## src/rtl/fetch_controller.sv

```systemverilog
// fetch_controller
//   Fetch-stage sequencer for a 16-bit instruction memory. Owns the program
//   counter, drives the memory port, assembles one-word and two-word
//   (opcode + immediate) instructions into registered decode outputs, and
//   grants single-cycle program-loader writes on the shared memory port.
//
// Ports
//   clk, rst                  clock, synchronous active-high reset
//   stall                     decode cannot accept; freeze progress/outputs
//   redirect_en, redirect_pc  load PC, drop any half-assembled pair
//   load_req/addr/data        loader write request
//   load_ack                  write performed at this cycle's edge (comb)
//   mem_cs/read/write/addr    memory controls (comb)
//   mem_wdata, mem_rdata      memory data (rdata valid same cycle)
//   inst_valid, inst, imm, has_imm, inst_pc   registered decode outputs
module fetch_controller #(
  parameter int                ADDR_W   = 32,
  parameter logic [ADDR_W-1:0] RESET_PC = 32'd32,
  parameter logic [4:0]        IMM_OP   = 5'b00001
) (
  input  logic              clk,
  input  logic              rst,
  input  logic              stall,
  input  logic              redirect_en,
  input  logic [ADDR_W-1:0] redirect_pc,
  input  logic              load_req,
  input  logic [ADDR_W-1:0] load_addr,
  input  logic [15:0]       load_data,
  output logic              load_ack,
  output logic              mem_cs,
  output logic              mem_read,
  output logic              mem_write,
  output logic [ADDR_W-1:0] mem_addr,
  output logic [15:0]       mem_wdata,
  input  logic [15:0]       mem_rdata,
  output logic              inst_valid,
  output logic [15:0]       inst,
  output logic [15:0]       imm,
  output logic              has_imm,
  output logic [ADDR_W-1:0] inst_pc
);

  typedef enum logic [0:0] {FETCH = 1'b0, FETCH_IMM = 1'b1} state_t;

  localparam logic [ADDR_W-1:0] PC_ONE = {{(ADDR_W-1){1'b0}}, 1'b1};

  state_t            state_q, state_d;
  logic [ADDR_W-1:0] pc_q, pc_d;
  logic [15:0]       hold_q, hold_d;
  logic [ADDR_W-1:0] hold_pc_q, hold_pc_d;
  logic              inst_valid_q, inst_valid_d;
  logic [15:0]       inst_q, inst_d;
  logic [15:0]       imm_q, imm_d;
  logic              has_imm_q, has_imm_d;
  logic [ADDR_W-1:0] inst_pc_q, inst_pc_d;

  // Loader data always goes straight to the memory; mem_write qualifies it.
  assign mem_wdata  = load_data;
  assign inst_valid = inst_valid_q;
  assign inst       = inst_q;
  assign imm        = imm_q;
  assign has_imm    = has_imm_q;
  assign inst_pc    = inst_pc_q;

  // Next-state and memory-port control, in priority rst > redirect > load > fetch.
  always_comb begin
    state_d      = state_q;
    pc_d         = pc_q;
    hold_d       = hold_q;
    hold_pc_d    = hold_pc_q;
    inst_valid_d = inst_valid_q;
    inst_d       = inst_q;
    imm_d        = imm_q;
    has_imm_d    = has_imm_q;
    inst_pc_d    = inst_pc_q;
    mem_cs       = 1'b0;
    mem_read     = 1'b0;
    mem_write    = 1'b0;
    mem_addr     = pc_q;
    load_ack     = 1'b0;

    if (rst) begin
      // Port stays idle; register reset values are applied in the flop block.
      state_d = FETCH;
    end else if (redirect_en) begin
      // Redirect overrides stall; a half-assembled pair is simply abandoned.
      pc_d         = redirect_pc;
      state_d      = FETCH;
      inst_valid_d = 1'b0;
      has_imm_d    = 1'b0;
    end else if ((state_q == FETCH) && load_req) begin
      // Loader owns the port this cycle; in FETCH_IMM it must wait for the pair.
      mem_cs    = 1'b1;
      mem_write = 1'b1;
      mem_addr  = load_addr;
      load_ack  = 1'b1;
      if (!stall) begin
        inst_valid_d = 1'b0;
      end else begin
        inst_valid_d = inst_valid_q;
      end
    end else begin
      mem_cs   = 1'b1;
      mem_read = 1'b1;
      if (!stall) begin
        pc_d = pc_q + PC_ONE;
        case (state_q)
          FETCH: begin
            if (mem_rdata[15:11] == IMM_OP) begin
              hold_d       = mem_rdata;
              hold_pc_d    = pc_q;
              state_d      = FETCH_IMM;
              inst_valid_d = 1'b0;
            end else begin
              inst_d       = mem_rdata;
              inst_pc_d    = pc_q;
              imm_d        = 16'h0000;
              has_imm_d    = 1'b0;
              inst_valid_d = 1'b1;
            end
          end
          FETCH_IMM: begin
            inst_d       = hold_q;
            imm_d        = mem_rdata;
            inst_pc_d    = hold_pc_q;
            has_imm_d    = 1'b1;
            inst_valid_d = 1'b1;
            state_d      = FETCH;
          end
          default: begin
            state_d = FETCH;
          end
        endcase
      end else begin
        pc_d = pc_q;
      end
    end
  end

  // State and output registers with synchronous reset.
  always_ff @(posedge clk) begin
    if (rst) begin
      state_q      <= FETCH;
      pc_q         <= RESET_PC;
      hold_q       <= 16'h0000;
      hold_pc_q    <= '0;
      inst_valid_q <= 1'b0;
      inst_q       <= 16'h0000;
      imm_q        <= 16'h0000;
      has_imm_q    <= 1'b0;
      inst_pc_q    <= '0;
    end else begin
      state_q      <= state_d;
      pc_q         <= pc_d;
      hold_q       <= hold_d;
      hold_pc_q    <= hold_pc_d;
      inst_valid_q <= inst_valid_d;
      inst_q       <= inst_d;
      imm_q        <= imm_d;
      has_imm_q    <= has_imm_d;
      inst_pc_q    <= inst_pc_d;
    end
  end

endmodule
```

## config.mk

```make
export PLATFORM = asap7
export DESIGN_NAME = fetch_controller
export DESIGN_NICKNAME = d
export VERILOG_FILES = /design/src/rtl/fetch_controller.sv
export SDC_FILE = /design/constraint.sdc
export NUM_CORES = 1
export LEC_CHECK = 0
export ABC_CLOCK_PERIOD_IN_PS = 460
export BUFFER_PORTS_ARGS = -buffer_cell BUFx2_ASAP7_75t_R
export CORE_UTILIZATION = 55
export CORNER = TC
export DETAILED_ROUTE_END_ITERATION = 16
export PLACE_DENSITY_LB_ADDON = 0.1
export SLEW_MARGIN = 0
export SYNTH_ARGS = -nofsm -noshare
export SYNTH_HDL_FRONTEND = slang
export SYNTH_SLANG_ARGS = --single-unit
export TNS_END_PERCENT = 5
```

## constraint.sdc

```tcl
# times in ps, capacitances in fF
create_clock -name clk -period 460 [get_ports clk]
set_input_delay 69 -clock clk [delete_from_list [all_inputs] [get_ports clk]]
set_output_delay 69 -clock clk [all_outputs]
set_load 0.5 [all_outputs]
```

# == After elaboration in Yosys (flattened, before gate mapping) ==
# Cells that the tools add are included.
# op_classes
n_addsub,1
eq_ne,4
muxes,29
n_reduce_logical,7
n_bitwise,4
# op_table
op,count
2-to-1 mux 32 bit,7
case mux 16 bit (2 select lines),2
case mux 32 bit (2 select lines),1
"adder 32 x 1 -> 32 bit, second input constant",1
2-to-1 mux 16 bit,2
2-to-1 mux 1 bit,14
case mux 1 bit (2 select lines),3
"equality test 5 x 1 -> 1 bit, second input constant",1
AND reduction 5 bit,1
"!= test 2 bit, second input constant",2
NOT 1 bit,4
AND reduction 2 bit,2
AND reduction 4 bit,1
AND reduction 3 bit,1
"!= test 2 x 1 -> 1 bit, second input constant",1
OR reduction 2 bit,1
logical AND 1 bit,1
# totals
reg_bits,147
wordCells,54
out_inout_bits,118
in_bits,101

# == Depth between registers and ports, before layout ==
# Gate-level depths: netlist (run 1).
# logic_depth
word_depth,5
ltp_mapped,9
mapped_depth_nobuf,5

# == Worst setup path before layout (run 1) ==
# OpenSTA, ideal clock, no wires.
# synth_timing
path_type,input port to output port
startpoint,input port redirect_en
endpoint,output port mem_addr[23]
path_stages,9
arrival_time_ps,307.9
setup_slack_ps,83.1
t_required_ps,391.0
cell_sequence,BUFx3 > OR2x2 > BUFx2 > INVx1 > AND3x1 > BUFx2 > BUFx3 > NOR2x1 > AO21x1
# synth_via
elab_chain_len,2
# synth_lines
item,line,rtl
start: declaration,24,"input logic redirect_en,"
2-to-1 mux 32 bit,85,end else if (redirect_en) begin
2-to-1 mux 32 bit,82,if (rst) begin
end: declaration,33,"output logic [ADDR_W-1:0] mem_addr,"
# No other way between the ends.

# == Worst setup path after layout (run 1) ==
# layout_timing
startpoint,register state_q
endpoint,output port mem_addr[8]
# layout_via
elab_chain_len,5
# layout_lines
item,line,rtl
start: declaration,47,"state_t state_q, state_d;"
start signal: assignment,153,state_q <= state_d;
NOT 1 bit (no source line),-,
logical AND 1 bit,91,end else if ((state_q == FETCH) && load_req) begin
2-to-1 mux 32 bit,91,
2-to-1 mux 32 bit,85,
2-to-1 mux 32 bit,82,
# No other way between the ends.

==> results of run 1 <==
[through the flow]
| step | area (um^2) | setup slack [ps] | power [uW] | std cells | utilization [%] |
|---|---|---|---|---|---|
| floorplan | 112.7 | 83.10 | 498.7 | 889 | - |
| global placement | 122.6 | 41.55 | 530.7 | 1084 | 61.24 |
| detailed placement | 122.6 | 40.15 | 530.9 | 1084 | 61.24 |
| CTS | 128.1 | 6.996 | 899.7 | 1116 | 63.99 |
| global route | 128.2 | 34.26 | 916.0 | 1117 | 64.04 |
| finish | 128.2 | 41.36 | 896.6 | 1117 | 64.04 |
[synth_stat cells]
library cell    n  area share, %
NOR2x1         61            4.7
OAI21x1        11            1.1
AND5x1          5           0.52
AO22x1         13            1.5
BUFx6f          4           0.52
OR2x2          42            3.3
BUFx3           6           0.47
BUFx2          97            6.3
DFFHQNx1      147             38
AND4x1          2           0.18
AO32x1         23            2.4
BUFx4f          2           0.21
AND3x1         13            1.0
AO221x1         2           0.26
AOI211x1       48            7.5
OR4x2           1           0.10
INVx1         107            4.2
OA211x2        96            9.9
NAND2x1        74            5.7
AOI21x1         7           0.72
OR4x1          19            1.7
AO21x1         39            3.0
NOR3x1          6           0.85
XOR2x2          2           0.28
XNOR2x2         7            1.0
AND2x2         18            1.4
OA21x2          8           0.72
OR5x1           4           0.41
OR3x1          25            1.9
[metal layers]
metal | share of wire (%) | global-route usage [%] | vias to the layer above | wire length (um)
M7 | 0 | 0 | - | 0
M2 | 39 | 24.61 | 4491 | 948
M3 | 47 | 21.40 | 519 | 1141
M4 | 9.7 | 4.180 | 143 | 237
M6 | 0 | 0 | 0 | 0
M5 | 4.8 | 3.662 | 2 | 118
M1 | - | - | 3253 | -
[cell type report]
type | count | area, um^2
multi-input cells | 526 | 56.70
inverters | 107 | 4.695
clock buffers | 27 | 5.088
repair buffers | 201 | 15.38
flip-flops and latches | 147 | 42.88
fillers | 1113 | 71.98
well taps | 104 | 3.033
clock inverters | 5 | 0.3937
[registers in the layout, indices dropped and copies added (netlist names)]
signal	cells
inst	16
has_imm	1
hold_q	16
inst_pc	32
state_q	1
hold_pc_q	32
imm	16
inst_valid	1
pc_q	32
[power breakdown]
group	internal [uW]	switching, uW	total, uW	leakage [uW]
combinational	54.3	49.0	103	0.0766
sequential	397	18.9	416	0.0326
clock	229	149	378	0.00789
[worst min-delay path by stage]
| stage | startpoint | to | slack (ps) | cells past startpoint |
|---|---|---|---|---|
| after floorplan | hold_q[11] | hold_q[11] | 52 | 1 |
| after global placement | hold_q[14] | hold_q[14] | 54 | 1 |
| after detailed placement | hold_q[14] | hold_q[14] | 54 | 1 |
| after CTS | mem_rdata[11] | imm[11] | 5 | 2 |
| after global routing | mem_rdata[11] | imm[11] | 2 | 2 |
| final | mem_rdata[11] | imm[11] | 6 | 2 |
[critical path, stage by stage (launching register included)]
cell and delay (ps):
DFFHQNx2 58, BUFx3 35, AND3x1 33, BUFx8 48
NOR2x1 23, AO21x1 25, BUFx2 19
[logic make-up after synthesis]
group	Yosys count
flops	147
simple gates	270
xor+xnor	9
compound gates	247
buf+inv	216
[repair_timing]
item                       4_1_cts  5_1_grt
setup buffers                    0        1
gates resized for setup          1        0
setup endpoints to repair        1       13
==> results.py, run 1 <==
metrics = {
    "run_status": {
        "status": "completed",
    },
    "sta": {
        "finalCritPeriodShare_pct": 91.01,
        "fin_worst_skew_ps": 5.335,
        "whs_ps": 6.134,
        "min_period_ps": 418.6,
        "rsz0062_at_grt": "false",
        "setup_tns_ps": 0,
        "setup_violations": 0,
        "slew_headroom_pct": 38.39,
        "worstMarginPinSlew_ps": 197.2,
        "fmax_mhz": 2389,
        "maxSlewViolCount": 0,
        "hold_violations": 0,
    },
    "global_routing": {
        "grt-ovfl-total": 0,
        "grt_pass1_vias": 7876,
        "grt_pass1_wl_mm": 3.795,
        "grt_use_total_pct": 10.99,
        "grt_max_degree": 67,
    },
    "cts": {
        "h-tree-depth": 4,
        "worstSkewPairLatency_ps": 84,
        "clock-sinks": 147,
        "path_clk_slew_ps": 16,
        "ctsHoldBuffers": 0,
        "clk_path_buf_depth": 2,
        "tritoncts": "built",
        "cts_root_buf": "BUFx4",
        "cts_made_buffers": 17,
    },
    "setup_path": {
        "timing.rr.end": "hold_q[15]",
        "crit_type": "register to output port",
        "endpoint": "mem_addr[8]",
        "worstPathMaxFanout": 66,
        "worstSetupStartpoint": "state_q",
        "critical_path_required_ps": 391,
        "cp.arrival_ps": 350,
        "r2r_cells": 7,
        "start_kind": "register",
        "r2r-start": "state_q",
        "cp-end-kind": "output port",
        "worst-r2r-setup-slack_ps": 84,
    },
    "finish": {
        "drive_above_1_share_pct": 40.38,
        "antennaDiodeCount": 0,
        "final_common_cell": "BUFx2",
        "final_nets": 1101,
        "final_cell_mix": "BUFx2 (189), DFFHQNx1 (146), INVx1 (106)",
        "area_growth_pct": 13.77,
    },
    "drt": {
        "viasPerCell": 7.527,
        "wirelength_mm": 2.446,
        "drt_iter0_markers": 216,
        "wl_per_cell_um": 2.190,
        "detail-route-antenna-nets": 0,
        "drc": 0,
        "first_pass_iters": 2,
        "num_vias": 8408,
    },
    "floorplanning": {
        "dieArea_um2": 266.1,
        "fp.dieH_um": 16.31,
        "die_w_um": 16.31,
        "rows": 52,
        "coreArea_um2": 200.2,
        "start_util_pct": 56.29,
        "boundaryPins": 219,
    },
    "job": {
        "drv_cap": 0,
    },
    "yosys": {
        "synth-seq-cells": 147,
        "synth_area_um2": 112.7,
        "synth_comb_area_leader": "compound AO/OA/AOI/OAI gates",
        "synth-xor-area-share_pct": 1.281,
        "synth-adder-area-share_pct": 0,
        "ys_types": 29,
        "synthCells": 889,
        "yosys.area_share.simple_pct": 21.88,
        "ys_seq_area_share_pct": 38.05,
        "syn-num-nets": 990,
        "synth_warnings": 1,
        "avgSynthCellArea_um2": 0.1267,
        "synth_compound_area_share_pct": 27.16,
    },
    "worst_hold_path": {
        "hold_path_class": "input port to register",
    },
    "placement": {
        "port_buffers": 186,
        "gp_congestion": 0.5423,
        "dp_hpwl_mm": 1.612,
    },
    "pwr": {
        "leakagePower_uw": 0.1172,
        "p_per_area_nw_per_um2": 6996,
        "ir_drop_mv": 3.013,
    },
}
Note: power is estimated with default switching activity, not from simulation.
==> run 2: changes to the inputs <==
--- a/config.mk
+++ b/config.mk
@@ -7,7 +7,9 @@
 export LEC_CHECK = 0
 export ABC_CLOCK_PERIOD_IN_PS = 460
 export BUFFER_PORTS_ARGS = -buffer_cell BUFx2_ASAP7_75t_R
-export CORE_UTILIZATION = 55
+export CELL_PAD_IN_SITES_DETAIL_PLACEMENT = 0
+export CELL_PAD_IN_SITES_GLOBAL_PLACEMENT = 1
+export CORE_UTILIZATION = 42
 export CORNER = TC
 export DETAILED_ROUTE_END_ITERATION = 16
 export PLACE_DENSITY_LB_ADDON = 0.1
==> run 2 against run 1 <==
Critical path depth fell by 1. Critical endpoint is now mem_addr[13]. Core utilization fell by 15 points. Largest cell class unchanged. Via count fell by 1.7%. Clock power rose by 8.2%. Die area rose by 27%. Total power rose by 3.4%. Largest power group unchanged. Combinational power barely moved. Final area rose by 2.0%. Worst setup slack got worse by 7.6 ps. Hold slack got worse by 0.64 ps.
==> results.py, run 2 (synthesis gave the netlist of run 1 again) <==
metrics = {
    "sta": {
        "worstMarginPinSlew_ps": 192.9,
        "maxSlewViolCount": 0,
        "finalCritPeriodShare_pct": 92.66,
        "setup_tns_ps": 0,
        "setup_violations": 0,
        "fin_worst_skew_ps": 5.878,
        "fmax_mhz": 2346,
        "slew_headroom_pct": 39.72,
        "min_period_ps": 426.3,
        "hold_violations": 0,
        "rsz0062_at_grt": "false",
    },
    "setup_path": {
        "crit_chain": "AND3x1 > BUFx10 > NOR2x1 > AO21x1 > BUFx2",
        "cpMaxStageDelayCell": "DFFHQNx2",
        "max_stage_delay_ps": 74,
        "cp.arrival_ps": 357,
        "cp-end-kind": "output port",
        "path_delay_family": "simple AND/OR/NAND/NOR gates",
        "crit_type": "register to output port",
        "worstPathMaxFanout": 34,
        "start_kind": "register",
        "crit_buf_inv": 2,
        "critical_path_required_ps": 391,
    },
    "drt": {
        "num_vias": 8263,
        "drt_iter0_markers": 144,
        "drc": 0,
        "first_pass_iters": 4,
        "wl_per_cell_um": 2.324,
        "detail-route-antenna-nets": 0,
        "viasPerCell": 7.274,
        "wirelength_mm": 2.640,
    },
    "cts": {
        "clk_path_buf_depth": 2,
        "ctsHoldBuffers": 0,
        "clock-sinks": 147,
        "cts_resized": 0,
        "worstSkewPairLatency_ps": 85,
        "h-tree-depth": 4,
        "cts_root_buf": "BUFx4",
        "path_clk_slew_ps": 18,
        "postCtsSetupBuffers": 0,
        "cts_made_buffers": 17,
        "tritoncts": "built",
    },
    "job": {
        "drv_cap": 0,
    },
    "finish": {
        "final_nets": 1104,
        "area_growth_pct": 16.10,
        "drive_above_1_share_pct": 40.55,
        "post-route-util_pct": 49.51,
        "multi_input_area_um2": 56.70,
        "final_common_cell": "BUFx2",
        "final_cell_mix": "BUFx2 (185), DFFHQNx1 (146), INVx1 (106)",
        "fillers": 1452,
        "register_area_um2": 42.88,
        "antennaDiodeCount": 0,
        "postLayoutCellArea_um2": 130.8,
    },
    "floorplanning": {
        "dieArea_um2": 337.7,
        "boundaryPins": 219,
        "rows": 60,
        "die_w_um": 18.38,
        "fp.dieH_um": 18.38,
        "start_util_pct": 42.64,
        "coreArea_um2": 264.2,
    },
    "run_status": {
        "status": "completed",
    },
    "pwr": {
        "ir_drop_mv": 4.752,
        "power_uw": 927.2,
        "p_per_area_nw_per_um2": 7089,
        "leakagePower_uw": 0.1184,
    },
    "global_routing": {
        "grt_use_total_pct": 9.289,
        "grt-ovfl-total": 0,
        "grt_max_degree": 65,
        "grt_pass1_vias": 7548,
        "grt_pass1_wl_mm": 4.045,
    },
    "placement": {
        "port_buffers": 186,
        "dpl-instance-area_um2": 123.4,
        "dp_hpwl_mm": 1.788,
        "gp_congestion": 0.5455,
    },
    "worst_hold_path": {
        "hold_path_class": "input port to register",
    },
}
-- run 2: worst register-to-register path, stage delays in order, from the launching register on --
cell,delay [ps]
DFFHQNx2,74
BUFx3,55
AOI21x1,44
AND2x2,35
AND2x2,72
OA211x2,78
AOI211x1,16
-- run 2: final timing paths --
path	startpoint	endpoint	slack, ps	depth (start not counted)
worst max register to register	state_q	inst_pc[24]	66	6
worst min-delay path	redirect_pc[11]	pc_q[11]	5	3
worst min register to register	hold_q[11]	hold_q[11]	54	1
worst max-delay path	state_q	mem_addr[13]	34	5
-- run 2: final cells by class --
| cell class | count | share of cell area [%] |
|---|---|---|
| Multi-Input combinational cell | 526 | 43.35 |
| Sequential cell | 147 | 32.78 |
| Timing Repair Buffer | 204 | 11.98 |
| Inverter | 107 | 3.589 |
| Clock buffer | 20 | 3.400 |
| Tap cell | 120 | 2.675 |
| Clock inverter | 12 | 2.218 |
-- run 2: layer usage --
layer,track usage [%],up-vias,wire length [um]
M3,17.47,426,1206
M7,0,-,0
M5,3.039,6,120
M2,22.05,4433,1121
M1,-,3259,-
M4,3.068,139,190
M6,0.05462,0,0
-- run 2: stage by stage --
stage | hold WS (ps) | cells | setup WS, ps
final | 5.492 | 1136 | 33.74
after global routing | 0.2756 | 1136 | 19.19
after CTS | 3.512 | 1136 | 42.16
after detailed placement | 53.67 | 1104 | 71.93
after global placement | 53.26 | 1104 | 76.44
after floorplan | 51.61 | 889 | 83.10
-- run 2: where the power goes --
group | internal (uW) | switching (uW)
logic | 54.8 | 49.4
clock network | 224 | 185
registers | 395 | 18.6
==> run 3: changes to the inputs <==
--- a/config.mk
+++ b/config.mk
@@ -6,12 +6,12 @@
 export NUM_CORES = 1
 export LEC_CHECK = 0
 export ABC_CLOCK_PERIOD_IN_PS = 460
-export BUFFER_PORTS_ARGS = -buffer_cell BUFx2_ASAP7_75t_R
 export CELL_PAD_IN_SITES_DETAIL_PLACEMENT = 0
 export CELL_PAD_IN_SITES_GLOBAL_PLACEMENT = 1
-export CORE_UTILIZATION = 42
+export CORE_UTILIZATION = 49
 export CORNER = TC
 export DETAILED_ROUTE_END_ITERATION = 16
+export DONT_BUFFER_PORTS = 1
 export PLACE_DENSITY_LB_ADDON = 0.1
 export SLEW_MARGIN = 0
 export SYNTH_ARGS = -nofsm -noshare
==> constraint.sdc (replaced) <==
# times in ps, capacitances in fF
create_clock -name clk -period 460 [get_ports clk]
set_input_delay 69 -clock clk [delete_from_list [all_inputs] [get_ports clk]]
set_output_delay 69 -clock clk [all_outputs]
set_load 2 [all_outputs]
==> run 3 against run 2 <==
First-iteration DRC count down 9.0%. Sequential power hardly changed. Critical path depth is 1 lower. Sequential share of layout area increased by 3.9 points. Register-to-register slack worse by 3 ps. Combinational power fell by 19%. Largest power group unchanged.
==> results.py, run 3 (synthesis gave the netlist of run 1 again) <==
metrics = {
    "pwr": {
        "p_sw_share_pct": 26.15,
        "power_switching_uw": 232.0,
        "power.internal_uw": 655.2,
        "p_clk_share_pct": 43.8,
        "p_per_area_nw_per_um2": 7580,
        "ir_drop_mv": 2.186,
        "p_comb_share_pct": 9.4,
        "p_seq_share_pct": 46.7,
        "leakagePower_uw": 0.1023,
    },
    "drt": {
        "drt_iter0_markers": 131,
        "first_pass_iters": 4,
        "detail-route-antenna-nets": 0,
        "wl_m2_um": 998,
        "num_vias": 7793,
        "wirelength_mm": 2.533,
        "drc": 0,
        "wl_per_cell_um": 2.633,
        "viasPerCell": 8.101,
        "m3WireLength_mm": 1.150,
        "route.m4.wl_um": 236,
    },
    "finish": {
        "antennaDiodeCount": 0,
        "final_cells": 962,
        "drive_above_1_share_pct": 29.11,
        "area_growth_pct": 3.895,
        "final_common_cell": "DFFHQNx1",
        "final_nets": 940,
        "postLayoutCellArea_um2": 117.0,
        "final_cell_mix": "DFFHQNx1 (146), INVx1 (106), OA211x2 (96)",
        "fillers": 1157,
        "post-route-util_pct": 52.13,
    },
    "floorplanning": {
        "die_w_um": 17.16,
        "fp.dieH_um": 17.16,
        "coreArea_um2": 224.5,
        "boundaryPins": 219,
        "rows": 55,
        "dieArea_um2": 294.6,
        "start_util_pct": 50.18,
    },
    "global_routing": {
        "grt-ovfl-total": 0,
        "busiest_layer": "M2",
        "use_m3_pct": 18.96,
        "grt_pass1_vias": 7261,
        "grt_use_m4_pct": 3.817,
        "grt_pass1_wl_mm": 3.864,
        "grt_use_total_pct": 10.15,
        "grt_max_degree": 64,
        "gr-usage-m2_pct": 22.75,
    },
    "sta": {
        "hold_violations": 0,
        "maxSlewViolCount": 0,
        "worstMarginPinSlew_ps": 155.1,
        "rsz0062_at_grt": "false",
        "fmax_mhz": 2270,
        "setup_violations": 0,
        "fin_worst_skew_ps": 5.850,
        "min_period_ps": 440.5,
        "setup_tns_ps": 0,
        "finalCritPeriodShare_pct": 95.75,
        "slew_headroom_pct": 51.52,
    },
    "placement": {
        "dpl-instance-area_um2": 109.0,
        "port_buffers": 0,
        "dp_cells": 904,
        "gp_congestion": 0.5360,
        "dp_hpwl_mm": 1.676,
    },
    "setup_path": {
        "cp.arrival_ps": 371,
        "critical_path_required_ps": 391,
        "start_kind": "register",
        "cpMaxStageDelayCell": "DFFHQNx2",
        "crit_type": "register to output port",
        "crit_chain": "AND3x1 > BUFx6f > NOR2x1 > AO21x1",
        "max_stage_delay_ps": 91,
        "worstPathMaxFanout": 63,
        "cp-end-kind": "output port",
    },
    "cts": {
        "clk_path_buf_depth": 2,
        "h-tree-depth": 4,
        "worstSkewPairLatency_ps": 85,
        "clock-sinks": 147,
        "cts_made_buffers": 17,
        "cts_root_buf": "BUFx4",
        "path_clk_slew_ps": 16,
        "postCtsSetupBuffers": 0,
        "ctsHoldBuffers": 20,
        "tritoncts": "built",
    },
    "worst_hold_path": {
        "hold_path_class": "input port to register",
    },
    "run_status": {
        "status": "completed",
    },
    "job": {
        "drv_cap": 0,
    },
}
## run 3: cell types whose count changed in the layout (fill, tap and decap cells not counted), sizes merged
cell / previous run / this run
BUF: 224 / 62
CKINVDC: 7 / 2
INV: 112 / 115
## run 3: area by class of cell
class	instances	area, um^2	area share (%)
Clock buffer	22	4.636	3.961
Clock inverter	10	1.414	1.208
Inverter	107	4.695	4.011
Multi-Input combinational cell	526	56.70	48.44
Sequential cell	147	42.88	36.63
Tap cell	110	3.208	2.740
Timing Repair Buffer	40	3.514	3.002
## run 3: power groups by stage
stage / Sequential, uW / Combinational, uW / Clock [uW]
floorplan: 417 / 92.1 / 0
global placement: 427 / 75.1 / 0
detailed placement: 427 / 76.1 / 0
CTS: 415 / 83.7 / 392
global route: 415 / 88.3 / 402
finish: 415 / 83.8 / 389
## run 3: through the flow
step | hold slack, ps | worst slack [ps] | total power, uW
detailed placement | 52.93 | 66.83 | 503.2
global placement | 52.57 | 76.98 | 502.3
floorplan | 51.61 | 69.80 | 508.8
CTS | 0.06515 | 31.01 | 890.9
finish | 2.630 | 19.55 | 887.3
global route | 0.03594 | 6.350 | 905.8
## run 3: critical path: cells and delay by family (launching register included)
kind            cells  cell delay (ps)
compound gates      1               32
flops               1               91
simple gates        2               78
buf+inv             1               52
## run 3: path summary, 6_finish.rpt
check	startpoint	endpoint	slack (ps)	depth (start not counted)
worst max-delay path	state_q	mem_addr[12]	20	4
worst min-delay path	redirect_pc[10]	pc_q[10]	3	3
worst max register to register	state_q	inst_pc[0]	63	6
worst min register to register	hold_q[11]	hold_q[11]	53	1
## run 3: layer usage
layer  vias to the layer above  part of all wire (%)
M1                        2931                     -
M2                        4203                    39
M3                         497                    45
M4                         158                   9.3
M5                           4                   5.8
M6                           0                     0
M7                           -                     0
